`src/rtl/popcount_ternary_acc.sv`:
```
// popcount_ternary_acc
//   Accumulates signed per-beat deltas (pos_cnt - neg_cnt) from a pair of
//   popcount stages over one neuron evaluation. The running sum saturates
//   instead of wrapping. On the final beat the block registers the saturated
//   sum, a sticky saturation flag and a ternary activation, and holds them
//   until the consumer takes the result.
//
// Ports
//   clk, rst            : clock, synchronous active-high reset
//   in_valid / in_ready : input beat handshake
//   pos_cnt, neg_cnt    : unsigned popcounts, CNT_W bits each
//   in_last             : final beat of the evaluation
//   out_valid/out_ready : result handshake
//   out_act             : 2'b01 = +1, 2'b00 = 0, 2'b11 = -1
//   out_sum             : signed saturated sum, ACC_W bits
//   out_sat             : clamping occurred during the evaluation
module popcount_ternary_acc #(
    parameter int CNT_W  = 4,
    parameter int ACC_W  = 8,
    parameter int THR_HI = 3,
    parameter int THR_LO = -3
) (
    input  logic             clk,
    input  logic             rst,
    input  logic             in_valid,
    output logic             in_ready,
    input  logic [CNT_W-1:0] pos_cnt,
    input  logic [CNT_W-1:0] neg_cnt,
    input  logic             in_last,
    output logic             out_valid,
    input  logic             out_ready,
    output logic [1:0]       out_act,
    output logic [ACC_W-1:0] out_sum,
    output logic             out_sat
);

    typedef enum logic {ACC, DONE} state_t;

    // Clamp limits expressed one bit wider than the accumulator so the
    // unclamped sum can be compared against them directly.
    localparam logic signed [ACC_W:0] SUM_MAX = {2'b00, {(ACC_W-1){1'b1}}};
    localparam logic signed [ACC_W:0] SUM_MIN = {2'b11, {(ACC_W-1){1'b0}}};

    state_t                  state, state_nxt;
    logic signed [ACC_W-1:0] acc;
    logic                    sat;
    logic                    beat;
    logic signed [CNT_W:0]   delta;
    logic signed [ACC_W:0]   sum_wide;
    logic signed [ACC_W-1:0] sum_sat;
    logic                    clip;
    logic [1:0]              act;

    assign in_ready  = (state == ACC) || out_ready;
    assign out_valid = (state == DONE);
    assign beat      = in_valid && in_ready;

    assign delta    = $signed({1'b0, pos_cnt}) - $signed({1'b0, neg_cnt});
    assign sum_wide = $signed({acc[ACC_W-1], acc})
                    + $signed({{(ACC_W-CNT_W){delta[CNT_W]}}, delta});

    always_comb begin
        sum_sat = sum_wide[ACC_W-1:0];
        clip    = 1'b0;
        if (sum_wide > SUM_MAX) begin
            sum_sat = SUM_MAX[ACC_W-1:0];
            clip    = 1'b1;
        end else if (sum_wide < SUM_MIN) begin
            sum_sat = SUM_MIN[ACC_W-1:0];
            clip    = 1'b1;
        end
    end

    always_comb begin
        act = 2'b00;
        if (int'(sum_sat) > THR_HI)
            act = 2'b01;
        else if (int'(sum_sat) < THR_LO)
            act = 2'b11;
    end

    always_ff @(posedge clk) begin
        if (rst)
            state <= ACC;
        else
            state <= state_nxt;
    end

    always_comb begin
        state_nxt = state;
        case (state)
            ACC: begin
                if (beat && in_last)
                    state_nxt = DONE;
            end
            DONE: begin
                // A consumed result with a simultaneous last beat stays in
                // DONE carrying the new single-beat result.
                if (out_ready)
                    state_nxt = (beat && in_last) ? DONE : ACC;
            end
            default: state_nxt = ACC;
        endcase
    end

    // The accumulator is zeroed as soon as a last beat is taken, so while in
    // DONE it already holds 0 and a beat arriving with the consume starts a
    // fresh evaluation without extra muxing.
    always_ff @(posedge clk) begin
        if (rst) begin
            acc     <= '0;
            sat     <= 1'b0;
            out_sum <= '0;
            out_sat <= 1'b0;
            out_act <= 2'b00;
        end else if (beat) begin
            if (in_last) begin
                acc     <= '0;
                sat     <= 1'b0;
                out_sum <= sum_sat;
                out_sat <= sat | clip;
                out_act <= act;
            end else begin
                acc <= sum_sat;
                sat <= sat | clip;
            end
        end
    end

endmodule

```
`config.mk`:
```
export PLATFORM = asap7
export DESIGN_NAME = popcount_ternary_acc
export DESIGN_NICKNAME = d
export VERILOG_FILES = /design/src/rtl/popcount_ternary_acc.sv
export SDC_FILE = /design/constraint.sdc
export NUM_CORES = 1
export LEC_CHECK = 0
export ABC_AREA = 1
export ABC_CLOCK_PERIOD_IN_PS = 590
export BUFFER_PORTS_ARGS = -buffer_cell BUFx2_ASAP7_75t_R
export CAP_MARGIN = 20
export CORE_UTILIZATION = 40
export CORNER = TC
export CTS_CLUSTER_DIAMETER = 40
export DETAILED_ROUTE_END_ITERATION = 10
export GPL_TIMING_DRIVEN = 0
export PLACE_DENSITY = 0.57
export SLEW_MARGIN = 20
export SYNTH_ARGS = -nofsm -noshare
export SYNTH_HDL_FRONTEND = slang
export SYNTH_SLANG_ARGS = --single-unit
export TNS_END_PERCENT = 100
```
`constraint.sdc`:
```
# times in ps, capacitances in fF
create_clock -name clk -period 590 [get_ports clk]
set_input_delay 29.5 -clock clk [delete_from_list [all_inputs] [get_ports clk]]
set_output_delay 29.5 -clock clk [all_outputs]
set_load 3 [all_outputs]
```
==> Word-level counts from Yosys, hierarchy flattened <==
Index checks and enable logic that the tools add are counted.
{ "word_totals": {"romBits": 0, "memories": 0, "out_inout_bits": 13, "word_cells": 29, "regBits": 21, "mem_bits_rw": 0, "inputBits": 13, "latch_bits": 0} }
{ "op_classes": {"n_div": 0, "reduce_logical": 4, "mux": 11, "magnitude_cmp": 4, "n_eq_ne": 0, "n_addsub": 2, "shift": 0, "multipliers": 0, "bitwise": 2} }
{ "op_table": {"columns": ["operator", "count"], "rows": [
  ["2-to-1 mux 8 bit", 3],
  ["adder 8 x 5 -> 9 bit", 1],
  ["greater-than comparator 9 x 8 -> 1 bit, second input constant", 1],
  ["less-than comparator 9 x 8 -> 1 bit, second input constant", 1],
  ["greater-than comparator 8 x 3 -> 1 bit, second input constant", 1],
  ["less-than comparator 8 x 3 -> 1 bit, second input constant", 1],
  ["2-to-1 mux 1 bit", 5],
  ["subtractor 4 x 4 -> 5 bit", 1],
  ["2-to-1 mux 2 bit", 2],
  ["logical AND 1 bit", 2],
  ["one-hot mux 1 bit (2 select lines)", 1],
  ["AND reduction 2 bit", 1],
  ["logical OR 1 bit", 1],
  ["inverter 1 bit", 1],
  ["OR 1 bit", 1]
]} }

==> Longest topological paths before layout <==
Gate-level depths: netlist of run 1.
{ "logic_depth": {"word_depth": 8, "ltp_mapped": 20, "ltp_nobuf": 20} }

==> Worst setup path before layout of run 1 <==
Ideal clock, no wire load.
{ "synth_path": {"path_type": "in2reg", "startpoint": "in pos_cnt[0]", "endpoint": "reg out_act[1]", "stages": 18, "t_required_ps": 569.3, "setup_time_ps": 20.7, "n_path_buf": 0, "setup_slack_ps": 82.5, "arrival_ps": 486.8, "path_cell_list": "INVx1 -> NAND2x1 -> INVx1 -> FAx1 -> FAx1 -> FAx1 -> INVx1 -> NOR2x2 -> NAND3x2 -> NAND2x2 -> INVx1 -> FAx1 -> AND2x2 -> INVx2 -> OAI21x1 -> OAI21x1 -> OAI21x1 -> NAND2x1"} }
{ "synth_between": {"elab_chain_cells": 8, "elab_cells_between_ends": 10, "cone_classes": "add/sub (2); order compare (4); mux (4)"} }
{ "synth_lines": {"columns": ["element", "line_no", "rtl"], "rows": [
  ["start: declaration", "27", "input logic [CNT_W-1:0] pos_cnt,"],
  ["subtractor 4 x 4 -> 5 bit (*)", "58", "assign delta = $signed({1'b0, pos_cnt}) - $signed({1'b0, neg_cnt});"],
  ["adder 8 x 5 -> 9 bit (*)", "60", "+ $signed({{(ACC_W-CNT_W){delta[CNT_W]}}, delta});"],
  ["less-than comparator 9 x 8 -> 1 bit", "68", "end else if (sum_wide < SUM_MIN) begin"],
  ["2-to-1 mux 8 bit", "68", null],
  ["2-to-1 mux 8 bit (*)", "65", "if (sum_wide > SUM_MAX) begin"],
  ["less-than comparator 8 x 3 -> 1 bit", "78", "else if (int'(sum_sat) < THR_LO)"],
  ["2-to-1 mux 2 bit", "78", null],
  ["2-to-1 mux 2 bit (*)", "76", "if (int'(sum_sat) > THR_HI)"],
  ["end signal: assignment", "122", "out_act <= act;"],
  ["end: declaration", "32", "output logic [1:0] out_act,"]
]} }
Every way passes the cells marked *; elsewhere a longest branch is shown, timed or not.
A chain may end at the register's enable or synchronous reset.

==> Worst setup path in the final report of run 1 <==
Ends and elaborated chain as after synthesis.

==> results of run 1 <==
power by group through the flow:
| stage | registers, uW | logic [uW] | clock network (uW) |
|---|---|---|---|
| 6_report | 50.5 | 66.5 | 19.7 |
| 5_1_grt | 50.8 | 70.5 | 20.9 |
| 4_1_cts | 50.6 | 67.3 | 20.1 |
| 3_5_place_dp | 52.5 | 67.0 | 0 |
| 3_3_place_gp | 52.5 | 67.0 | 0 |
| 2_1_floorplan | 52.2 | 56.8 | 0 |
placed cells by master (no fill, tap or decap), types with 3 or more instances in the layout:
cell type and n:
BUFx2 31, INVx1 39, OAI22x1 3, AND3x1 4, AOI21x1 9, AND2x2 12
XOR2x2 5, OAI21x1 17, FAx1 5, NOR2x1 23, AO21x1 8, NAND3x1 3
NAND2x2 5, OA21x2 3, DFFHQNx1 21, AO22x1 6, NAND2x1 29
Yosys cell counts, drive strengths merged:
| library cell | count | area share, % |
|---|---|---|
| AOI22 | 1 | 0.60 |
| AO21 | 9 | 3.3 |
| AND3 | 4 | 1.5 |
| AND2 | 12 | 4.4 |
| FA | 5 | 4.2 |
| BUF | 1 | 0.30 |
| OA21 | 3 | 1.3 |
| AOI21 | 9 | 4.4 |
| NAND3 | 5 | 4.4 |
| NAND2 | 34 | 14 |
| XNOR2 | 2 | 1.3 |
| AO22 | 6 | 3.3 |
| OAI22 | 3 | 1.8 |
| DFFHQN | 21 | 25 |
| OR2 | 1 | 0.36 |
| XOR2 | 5 | 3.3 |
| AOI211 | 1 | 0.73 |
| INV | 43 | 8.2 |
| OAI21 | 17 | 8.2 |
| NOR2 | 25 | 9.6 |
worst paths after layout:
path | slack [ps] | cells after the start | end
max reg2reg | 117 | 15 | out_act[1]$_SDFFE_PP0P_
min reg2reg | 52 | 1 | out_sum[5]$_SDFFE_PP0P_
max | 85 | 19 | out_act[1]$_SDFFE_PP0P_
min | 4 | 3 | acc[0]$_SDFFE_PP0P_
final cells by class:
cell class | instances | area (um^2)
multi-input combinational | 142 | 16.0
fill | 339 | 30.4
buffer | 1 | 0.0729
clock buffer | 4 | 0.292
tap | 56 | 1.63
timing repair buffer | 26 | 1.90
sequential | 21 | 6.12
inverter | 43 | 1.97
flip-flops by register name, indices dropped and copies added, names as in the netlist:
register   flops
out_sum        8
out_act        2
out_sat        1
sat            1
acc            8
out_valid      1
metrics by stage:
stage	worst slack [ps]	hold slack, ps	area, um^2
2_1_floorplan	82.5	24.2	24.1
3_3_place_gp	22.4	46.9	27.6
3_5_place_dp	24.6	46.4	27.6
4_1_cts	78.8	3.50	27.9
5_1_grt	45.5	3.54	27.9
6_report	84.7	4.05	27.9
worst min-delay path, delay by kind of cell:
family / cells / cell delay [ps]
compound gates: 1 / 9
buf+inv: 2 / 32
kinds of logic (layout without fill, tap and decap cells):
logic type | after synthesis | after routing | share of synthesized area [%]
adder cells (fa/ha/maj) | 5 | 5 | 4.23
AO/OA/AOI/OAI | 49 | 49 | 23.6
flip-flops | 21 | 21 | 25.4
XOR/XNOR | 7 | 7 | 4.66
buffers and inverters | 44 | 74 | 8.46
AND/OR/NAND/NOR | 81 | 81 | 33.7
metal layers:
metal / share of wire [%] / wire (um) / GRT usage [%]
M2: 44 / 173 / 12.7
M3: 48 / 187 / 11.0
M4: 5.4 / 21 / 1.98
M5: 2.0 / 8 / 1.01
M6: 0 / 0 / 0
M7: 0 / 0 / 0
==> results by group, run 1 <==
CTS
  • Hold Buf Count CTS: 1
  • Post-cts sizing count: 0
  • Latest clock arrival within the worst-skew pair: 47 ps
  • Postcts setup bufs: 0
  • H-tree depth: 1
  • # clock sinks: 21
  • Worst-path clk slew: 36 ps
  • CTS root buf: BUFx2
  • Clock buffer depth: 2
  • CTS tree: done
  • Inserted Clock Buffers: 3

Synth
  • Mapped Nets: 225
  • Synthesized area: 24.1 um^2
  • Mapped Cells: 207
  • Synthesized flop and latch total: 21
  • Register area share after synthesis: 25.4%
  • Mean Syn Cell Area: 0.116 um^2
  • Post-synth cell types: 26
  • Synth Warn #: 1

Run
  • Max-Cap Viols: 0

Power
  • Peak supply drop: 0.968 mV
  • Internal: 80.4 uW
  • Switch share: 41.2%
  • Reg power frac: 37.0%
  • Clk pwr share: 14.4%
  • Leak: 0.0212 uW
  • Combinational group share of total power: 48.6%
  • Switching Power: 56.3 uW
  • Power, Total: 137 uW
  • PD cells: 4900 nW/um^2

GRT
  • Number of global-route vias before repair: 1655
  • Congestion Overflow GR: 0
  • Largest net degree at the start of global routing: 12
  • Global-route usage over all layers: 5.53%
  • Global-route wire length before repair: 710 um

Placement
  • Placed insts: 288
  • Input/output buffers: 25
  • Final GP Congestion: 0.526
  • Dpl hpwl: 340 um

Worst setup path
  • Crit path from: pos_cnt[0]
  • Cell Chain, Critical Path: BUFx2 -> INVx1 -> NAND2x1 -> INVx1 -> FAx1 -> FAx1 -> FAx1 -> INVx1 -> NOR2x2 -> NAND3x2 -> NAND2x2 -> INVx1 -> FAx1 -> AND2x2 -> INVx2 -> OAI21x1 -> OAI21x1 -> OAI21x1 -> NAND2x1
  • Worst endpoint required time: 624 ps
  • R2r startpoint: acc[0]$_SDFFE_PP0P_
  • Critical Path Fanout Max: 7
  • Crit path largest cell delay: 62 ps
  • Top delay family on crit path: adder cells
  • Setup crit end kind: flop
  • Crit path kind: primary input to flop
  • CP Launch Type: primary input
  • Buf/Inv on CP: 6
  • Crit path DAT: 540 ps
  • Critical Path Slowest Stage Cell: FAx1

Cells and area
  • Fin cells: 293
  • Final #Nets: 256
  • Finished Core Util: 47.9%
  • N_diodes: 0
  • Area Growth Syn to Fin: 15.8%
  • Share of cells above drive strength 1: 28.7%

Detailed routing
  • Drt total wl: 391 um
  • DRC Markers: 0
  • Drt wl/cell: 1.33 um
  • Iteration-0 DRC count of the detailed router: 12
  • Via-to-Cell Ratio: 5.48
  • Initial DRT Pass Iterations: 2
  • Routed vias: 1605
  • Final antenna-violating net count: 0

Die
  • Site row count: 28
  • Die Area: 95.3 um^2
  • Chip height: 9.76 um
  • Die X-Extent: 9.76 um
  • # IOs: 26
  • Initial Util: 41.3%
  • Core ar.: 58.4 um^2

Timing
  • Final worst path period need: 505 ps
  • Max Clock Skew: 3.89 ps
  • Tcrit/Tclk final: 85.6%
  • RSZ-0062 raised after global routing: false
  • Max Freq: 1980 MHz
  • Hold Vio Cnt, Final: 0
  • Final Setup Violations: 0
  • Worst-Margin Slew: 85.2 ps
  • Max-slew headroom: 73.4%
  • Post-route setup TNS: 0 ps
  • Slew Viols, Final: 0

Worst hold path
  • HP Start: rst
  • Hold WC Path Type: primary input to flop

Run status
  • Outcome: finished clean
Power figures use the tool's default switching activity.
==> run 2, diff against run 1 <==
- CORE_MARGIN: not set -> 1
- CTS_BUF_LIST: not set -> BUFx8_ASAP7_75t_R BUFx16f_ASAP7_75t_R
==> run 2 against run 1 <==
Compared with the run above: critical path depth did not move; maximum frequency fell by 0.93%; power up 8.7%; register-to-register slack better by 4 ps; clock power up 57%; non-clock buffer count stayed put; final area is 0.99% higher; sequential share of layout area decreased by 0.22 points; utilization is 0.47 points higher; first-iteration DRC count increased by 25%; hold slack improved by 8.7 ps; critical endpoint is now out_act[0]$_SDFFE_PP0P_; largest cell class unchanged; highest routed layer unchanged.
==> results by group, run 2 (synthesis gave the netlist of run 1 again) <==
CTS
  • CTS root buf: BUFx8 (was BUFx2)
  • Postcts setup bufs: 0 (unchanged)
  • Post-cts sizing count: 0 (unchanged)
  • Hold Buf Count CTS: 1 (unchanged)
  • Clock buffer depth: 2 (unchanged)
  • Inserted Clock Buffers: 3 (unchanged)
  • Latest clock arrival within the worst-skew pair: 45 ps (was 47 ps)
  • CTS tree: done (unchanged)
  • H-tree depth: 1 (unchanged)
  • # clock sinks: 21 (unchanged)
  • Worst-path clk slew: 15 ps (was 36 ps)

Timing
  • Tcrit/Tclk final: 86.4% (was 85.6%)
  • Final Setup Violations: 0 (unchanged)
  • Hold Vio Cnt, Final: 0 (unchanged)
  • Max Freq: 1960 MHz (was 1980 MHz)
  • Max Clock Skew: 1.62 ps (was 3.89 ps)
  • Max-slew headroom: 73.4% (about the same)
  • Slew Viols, Final: 0 (unchanged)
  • Worst-Margin Slew: 85.1 ps (was 85.2 ps)
  • RSZ-0062 raised after global routing: false (unchanged)
  • Final worst path period need: 510 ps (was 505 ps)
  • Post-route setup TNS: 0 ps (unchanged)

Worst setup path
  • CP Launch Type: primary input (unchanged)
  • R2R Path End: out_act[0]$_SDFFE_PP0P_ (was out_act[1]$_SDFFE_PP0P_)
  • Crit path DAT: 543 ps (was 540 ps)
  • Setup crit end kind: flop (unchanged)
  • Critical Path Fanout Max: 7 (unchanged)
  • Worst Reg-to-Reg Cells: 15 (unchanged)
  • Worst endpoint required time: 623 ps (was 624 ps)
  • Reg2reg setup slack: 121 ps (was 117 ps)
  • Crit path kind: primary input to flop (unchanged)
  • R2r startpoint: acc[0]$_SDFFE_PP0P_ (unchanged)

Cells and area
  • Commonest non-fill, non-tap cell in the layout: INVx1 (unchanged)
  • Number of fill cells: 343 (was 339)
  • Largest regs: acc: 8 flops, out_sum: 8 flops, out_act: 2 flops (unchanged)
  • N_diodes: 0 (unchanged)
  • Area Growth Syn to Fin: 17.0% (was 15.8%)
  • Finished Core Util: 48.3% (was 47.9%)
  • Most frequent cells in the layout: 40 x INVx1, 29 x NAND2x1, 27 x BUFx2 (was 39 x INVx1, 31 x BUFx2, 29 x NAND2x1)
  • Share of cells above drive strength 1: 28.3% (was 28.7%)
  • Final #Nets: 256 (unchanged)

Placement
  • Input/output buffers: 25 (unchanged)
  • Dpl hpwl: 340 um (unchanged)
  • Final GP Congestion: 0.526 (unchanged)

Die
  • Die X-Extent: 9.76 um (unchanged)
  • Chip height: 9.76 um (unchanged)
  • Site row count: 28 (unchanged)
  • Initial Util: 41.3% (unchanged)
  • # IOs: 26 (unchanged)
  • Core ar.: 58.4 um^2 (unchanged)
  • Die Area: 95.3 um^2 (unchanged)

Worst hold path
  • HP Start: rst (unchanged)
  • Hold WC Path Type: primary input to flop (unchanged)
  • Worst hold path depth: 3 (unchanged)
  • Hold worst-path end: acc[0]$_SDFFE_PP0P_ (unchanged)

Power
  • PD cells: 5270 nW/um^2 (was 4900 nW/um^2)
  • Peak supply drop: 1.34 mV (was 0.968 mV)
  • Power, Total: 149 uW (was 137 uW)
  • Leak: 0.0216 uW (was 0.0212 uW)

Detailed routing
  • Drt total wl: 395 um (was 391 um)
  • Via-to-Cell Ratio: 5.50 (was 5.48)
  • Drt wl/cell: 1.35 um (was 1.33 um)
  • DRC Markers: 0 (unchanged)
  • Routed vias: 1611 (was 1605)
  • Final antenna-violating net count: 0 (unchanged)
  • Iteration-0 DRC count of the detailed router: 15 (was 12)
  • Initial DRT Pass Iterations: 2 (unchanged)

GRT
  • Global-route wire length before repair: 715 um (was 710 um)
  • Number of global-route vias before repair: 1662 (was 1655)
  • Congestion Overflow GR: 0 (unchanged)
  • Largest net degree at the start of global routing: 12 (unchanged)
  • Global-route usage over all layers: 5.59% (was 5.53%)

Run
  • Max-Cap Viols: 0 (unchanged)

Run status
  • Outcome: finished clean (unchanged)
[run 2: changes by cell type in the layout (fill, tap and decap cells not counted)]
cell,previous run,this run
BUFx8,0,3
BUFx2,31,27
INVx1,39,40
[run 2: how the worst max path moves through the flow]
| stage | startpoint | to | slack [ps] |
|---|---|---|---|
| 2_1_floorplan | pos_cnt[0] | out_act[1]$_SDFFE_PP0P_ | 83 |
| 4_1_cts | pos_cnt[0] | out_act[0]$_SDFFE_PP0P_ | 76 |
| 5_1_grt | pos_cnt[0] | out_act[0]$_SDFFE_PP0P_ | 43 |
| 3_5_place_dp | pos_cnt[0] | out_act[0]$_SDFFE_PP0P_ | 25 |
| 3_3_place_gp | pos_cnt[0] | out_act[1]$_SDFFE_PP0P_ | 22 |
| 6_report | pos_cnt[0] | out_act[0]$_SDFFE_PP0P_ | 80 |
[run 2: where the power goes]
part / internal (uW) / total, uW / switching, uW
registers: 48.7 / 51.1 / 2.42
clock network: 17.7 / 30.9 / 13.2
logic: 25.4 / 66.7 / 41.3
[run 2: stage by stage]
stage               worst slack (ps)  hold WS, ps  instances  cell area, um^2
finish                          80.0         12.7        293             28.2
detailed placement              24.6         46.4        288             27.6
CTS                             75.8         12.8        293             28.2
global placement                22.4         46.9        288             27.6
global route                    42.7         13.6        293             28.2
floorplan                       82.5         24.2        207             24.1
[run 2: worst max-delay path, cell delays in order]
cell and delay (ps):
BUFx2 17, INVx1 14, NAND2x1 14, INVx1 14
FAx1 62, FAx1 40, FAx1 49, INVx1 26
NOR2x2 22, NAND3x2 18, NAND2x2 22, INVx1 16
FAx1 62, AND2x2 35, INVx2 23, OAI21x1 24
OAI21x1 20, OAI21x1 16, NAND2x1 14
[run 2: layout make-up]
class / instances / area [um^2] / area share [%]
Buffer: 1 / 0.0729 / 0.258
Clock inverter: 1 / 0.0437 / 0.155
Sequential cell: 21 / 6.12 / 21.7
Inverter: 43 / 1.97 / 6.98
Tap cell: 56 / 1.63 / 5.79
Clock buffer: 3 / 0.525 / 1.86
Timing Repair Buffer: 26 / 1.90 / 6.72
Multi-Input combinational cell: 142 / 16.0 / 56.5
[run 2: metal layers]
metal,wire length (um),part of all wire [%],vias to the layer above,track usage [%]
M1,-,-,693,-
M2,174,44,852,12.8
M3,189,48,48,11.1
M4,21,5.3,18,1.98
M5,9,2.3,0,1.14
M6,0,0,0,0
M7,0,0,-,0
==> run 3, diff against run 2 <==
--- a/config.mk
+++ b/config.mk
@@ -11,5 +11,5 @@
 export CAP_MARGIN = 20
 export CORE_MARGIN = 1
-export CORE_UTILIZATION = 40
+export CORE_UTILIZATION = 30
 export CORNER = TC
 export CTS_BUF_LIST = BUFx8_ASAP7_75t_R BUFx16f_ASAP7_75t_R
@@ -17,6 +17,5 @@
 export DETAILED_ROUTE_END_ITERATION = 10
 export GPL_TIMING_DRIVEN = 0
-export PLACE_DENSITY = 0.57
-export SLEW_MARGIN = 20
+export PLACE_DENSITY = 0.45
 export SYNTH_ARGS = -nofsm -noshare
 export SYNTH_HDL_FRONTEND = slang
==> constraint.sdc (replaced) <==
# times in ps, capacitances in fF
create_clock -name clk -period 590 [get_ports clk]
set_input_delay 59 -clock clk [delete_from_list [all_inputs] [get_ports clk]]
set_output_delay 59 -clock clk [all_outputs]
set_load 3 [all_outputs]
==> run 3 against run 2 <==
Compared with the run above: flip-flop and latch count unchanged; clock skew about the same; wire length increased by 7.6%.
==> results by group, run 3 (synthesis gave the netlist of run 1 again) <==
Power
  • Leak: 0.0216 uW (about the same)
  • PD cells: 5240 nW/um^2 (was 5270 nW/um^2)
  • Peak supply drop: 1.23 mV (was 1.34 mV)
  • Reg power frac: 34.3% (was 34.4%)
  • Combinational group share of total power: 44.8% (about the same)
  • Switch share: 38.4% (was 38.3%)
  • Switching Power: 57.2 uW (was 56.9 uW)
  • Power, Total: 149 uW (about the same)
  • Internal: 91.6 uW (was 91.7 uW)
  • Clk pwr share: 20.9% (was 20.8%)

Timing
  • RSZ-0062 raised after global routing: false (unchanged)
  • Slew Viols, Final: 0 (unchanged)
  • Max-slew headroom: 73.0% (was 73.4%)
  • Final worst path period need: 542 ps (was 510 ps)
  • Hold Vio Cnt, Final: 0 (unchanged)
  • Max Freq: 1850 MHz (was 1960 MHz)
  • Max Clock Skew: 1.61 ps (was 1.62 ps)
  • Tcrit/Tclk final: 91.8% (was 86.4%)
  • Post-route setup TNS: 0 ps (unchanged)
  • Worst-Margin Slew: 86.3 ps (was 85.1 ps)
  • Final Setup Violations: 0 (unchanged)
  • Hold_ws: 26.8 ps (was 12.7 ps)

CTS
  • Postcts setup bufs: 0 (unchanged)
  • CTS root buf: BUFx8 (unchanged)
  • Hold Buf Count CTS: 0 (was 1)
  • Clock buffer depth: 2 (unchanged)
  • CTS tree: done (unchanged)
  • Latest clock arrival within the worst-skew pair: 45 ps (about the same)
  • H-tree depth: 1 (unchanged)
  • Post-cts sizing count: 0 (unchanged)
  • Worst-path clk slew: 15 ps (about the same)
  • # clock sinks: 21 (unchanged)
  • Inserted Clock Buffers: 3 (unchanged)

Cells and area
  • Largest regs: acc: 8 flops, out_sum: 8 flops, out_act: 2 flops (unchanged)
  • Multi-input gate area: 16.0 um^2 (unchanged)
  • N_diodes: 0 (unchanged)
  • Final #Nets: 255 (was 256)
  • Finished Core Util: 36.9% (was 48.3%)
  • Commonest non-fill, non-tap cell in the layout: INVx1 (unchanged)
  • Share of cells above drive strength 1: 28.0% (was 28.3%)
  • Flip-flop and latch area: 6.12 um^2 (unchanged)
  • Area Growth Syn to Fin: 17.7% (was 17.0%)
  • Number of fill cells: 400 (was 343)
  • Most frequent cells in the layout: 40 x INVx1, 29 x NAND2x1, 26 x BUFx2 (was 40 x INVx1, 29 x NAND2x1, 27 x BUFx2)

GRT
  • Global-route wire length before repair: 718 um (was 715 um)
  • Number of global-route vias before repair: 1580 (was 1662)
  • Congestion Overflow GR: 0 (unchanged)
  • Global-route usage over all layers: 4.60% (was 5.59%)
  • Largest net degree at the start of global routing: 12 (unchanged)

Worst setup path
  • Worst endpoint required time: 623 ps (about the same)
  • Crit path kind: primary input to flop (unchanged)
  • Setup crit end kind: flop (unchanged)
  • Crit path DAT: 574 ps (was 543 ps)
  • R2R Path End: out_act[1]$_SDFFE_PP0P_ (was out_act[0]$_SDFFE_PP0P_)
  • CP Launch Type: primary input (unchanged)
  • Worst Reg-to-Reg Cells: 15 (unchanged)
  • Critical Path Fanout Max: 7 (unchanged)
  • Reg2reg setup slack: 119 ps (was 121 ps)
  • R2r startpoint: acc[0]$_SDFFE_PP0P_ (unchanged)

Worst hold path
  • HP Start: rst (unchanged)
  • Hold WC Path Type: primary input to flop (unchanged)
  • Worst hold path depth: 2 (was 3)
  • Hold worst-path end: acc[0]$_SDFFE_PP0P_ (unchanged)

Run
  • Max-Cap Viols: 0 (unchanged)

Detailed routing
  • Routed vias: 1604 (was 1611)
  • Iteration-0 DRC count of the detailed router: 22 (was 15)
  • Drt total wl: 425 um (was 395 um)
  • Via-to-Cell Ratio: 5.35 (was 5.50)
  • Initial DRT Pass Iterations: 2 (unchanged)
  • Final antenna-violating net count: 0 (unchanged)
  • DRC Markers: 0 (unchanged)
  • Drt wl/cell: 1.42 um (was 1.35 um)

Placement
  • Final GP Congestion: 0.514 (was 0.526)
  • Input/output buffers: 25 (unchanged)
  • Dpl hpwl: 366 um (was 340 um)

Die
  • Die X-Extent: 11.0 um (was 9.76 um)
  • Initial Util: 31.3% (was 41.3%)
  • Die Area: 120 um^2 (was 95.3 um^2)
  • Chip height: 11.0 um (was 9.76 um)
  • Site row count: 32 (was 28)
  • # IOs: 26 (unchanged)
  • Core ar.: 77.0 um^2 (was 58.4 um^2)

Run status
  • Outcome: finished clean (unchanged)
-- run 3: cell count changes in the layout (fill, tap and decap cells not counted), sizes merged --
cell  before  now
BUF       30   29
-- run 3: layout make-up --
cell class              instances  share of cell area, %
multi-input cells             142                   56.2
inverters                      43                   6.94
repair buffers                 25                   6.42
clock inverters                 1                  0.154
well taps                      64                   6.58
flip-flops and latches         21                   21.6
clock buffers                   3                   1.85
plain buffers                   1                  0.257
-- run 3: metrics by stage --
step	cells	instance area, um^2	worst slack (ps)
CTS	300	28.4	42.4
detailed placement	296	27.8	-9.78
floorplan	207	24.1	53.0
global placement	296	27.8	-12.7
finish	300	28.4	48.5
global route	300	28.4	21.9
-- run 3: worst max path at each step --
stage | end | cells past startpoint | startpoint
3_5_place_dp | out_act[1]$_SDFFE_PP0P_ | 19 | pos_cnt[0]
6_report | out_act[1]$_SDFFE_PP0P_ | 19 | pos_cnt[0]
2_1_floorplan | out_act[1]$_SDFFE_PP0P_ | 18 | pos_cnt[0]
5_1_grt | out_act[1]$_SDFFE_PP0P_ | 19 | pos_cnt[0]
4_1_cts | out_act[1]$_SDFFE_PP0P_ | 19 | pos_cnt[0]
3_3_place_gp | out_act[1]$_SDFFE_PP0P_ | 19 | pos_cnt[0]
-- run 3: power by group through the flow --
| stage | clock network [uW] | logic, uW | registers (uW) |
|---|---|---|---|
| 6_report | 31.1 | 66.6 | 51.1 |
| 5_1_grt | 33.0 | 70.5 | 51.3 |
| 4_1_cts | 32.1 | 67.6 | 51.1 |
| 3_5_place_dp | 0 | 67.4 | 52.5 |
| 3_3_place_gp | 0 | 67.7 | 52.5 |
| 2_1_floorplan | 0 | 56.8 | 52.2 |
-- run 3: worst max-delay path, cell delays in order --
cell     delay, ps
BUFx2           17
INVx1           14
NAND2x1         14
INVx1           14
FAx1            63
FAx1            40
FAx1            50
INVx1           27
NOR2x2          22
NAND3x2         18
NAND2x2         23
INVx1           16
FAx1            64
AND2x2          36
INVx2           23
OAI21x1         24
OAI21x1         19
OAI21x1         16
NAND2x1         14
-- run 3: layer usage --
layer  part of all wire [%]  routed length [um]  track usage [%]
M2                       46                 197             11.1
M6                        0                   0                0
M7                        0                   0                0
M5                      1.9                   8            0.897
M3                       46                 197             8.68
M4                      4.9                  21             1.63
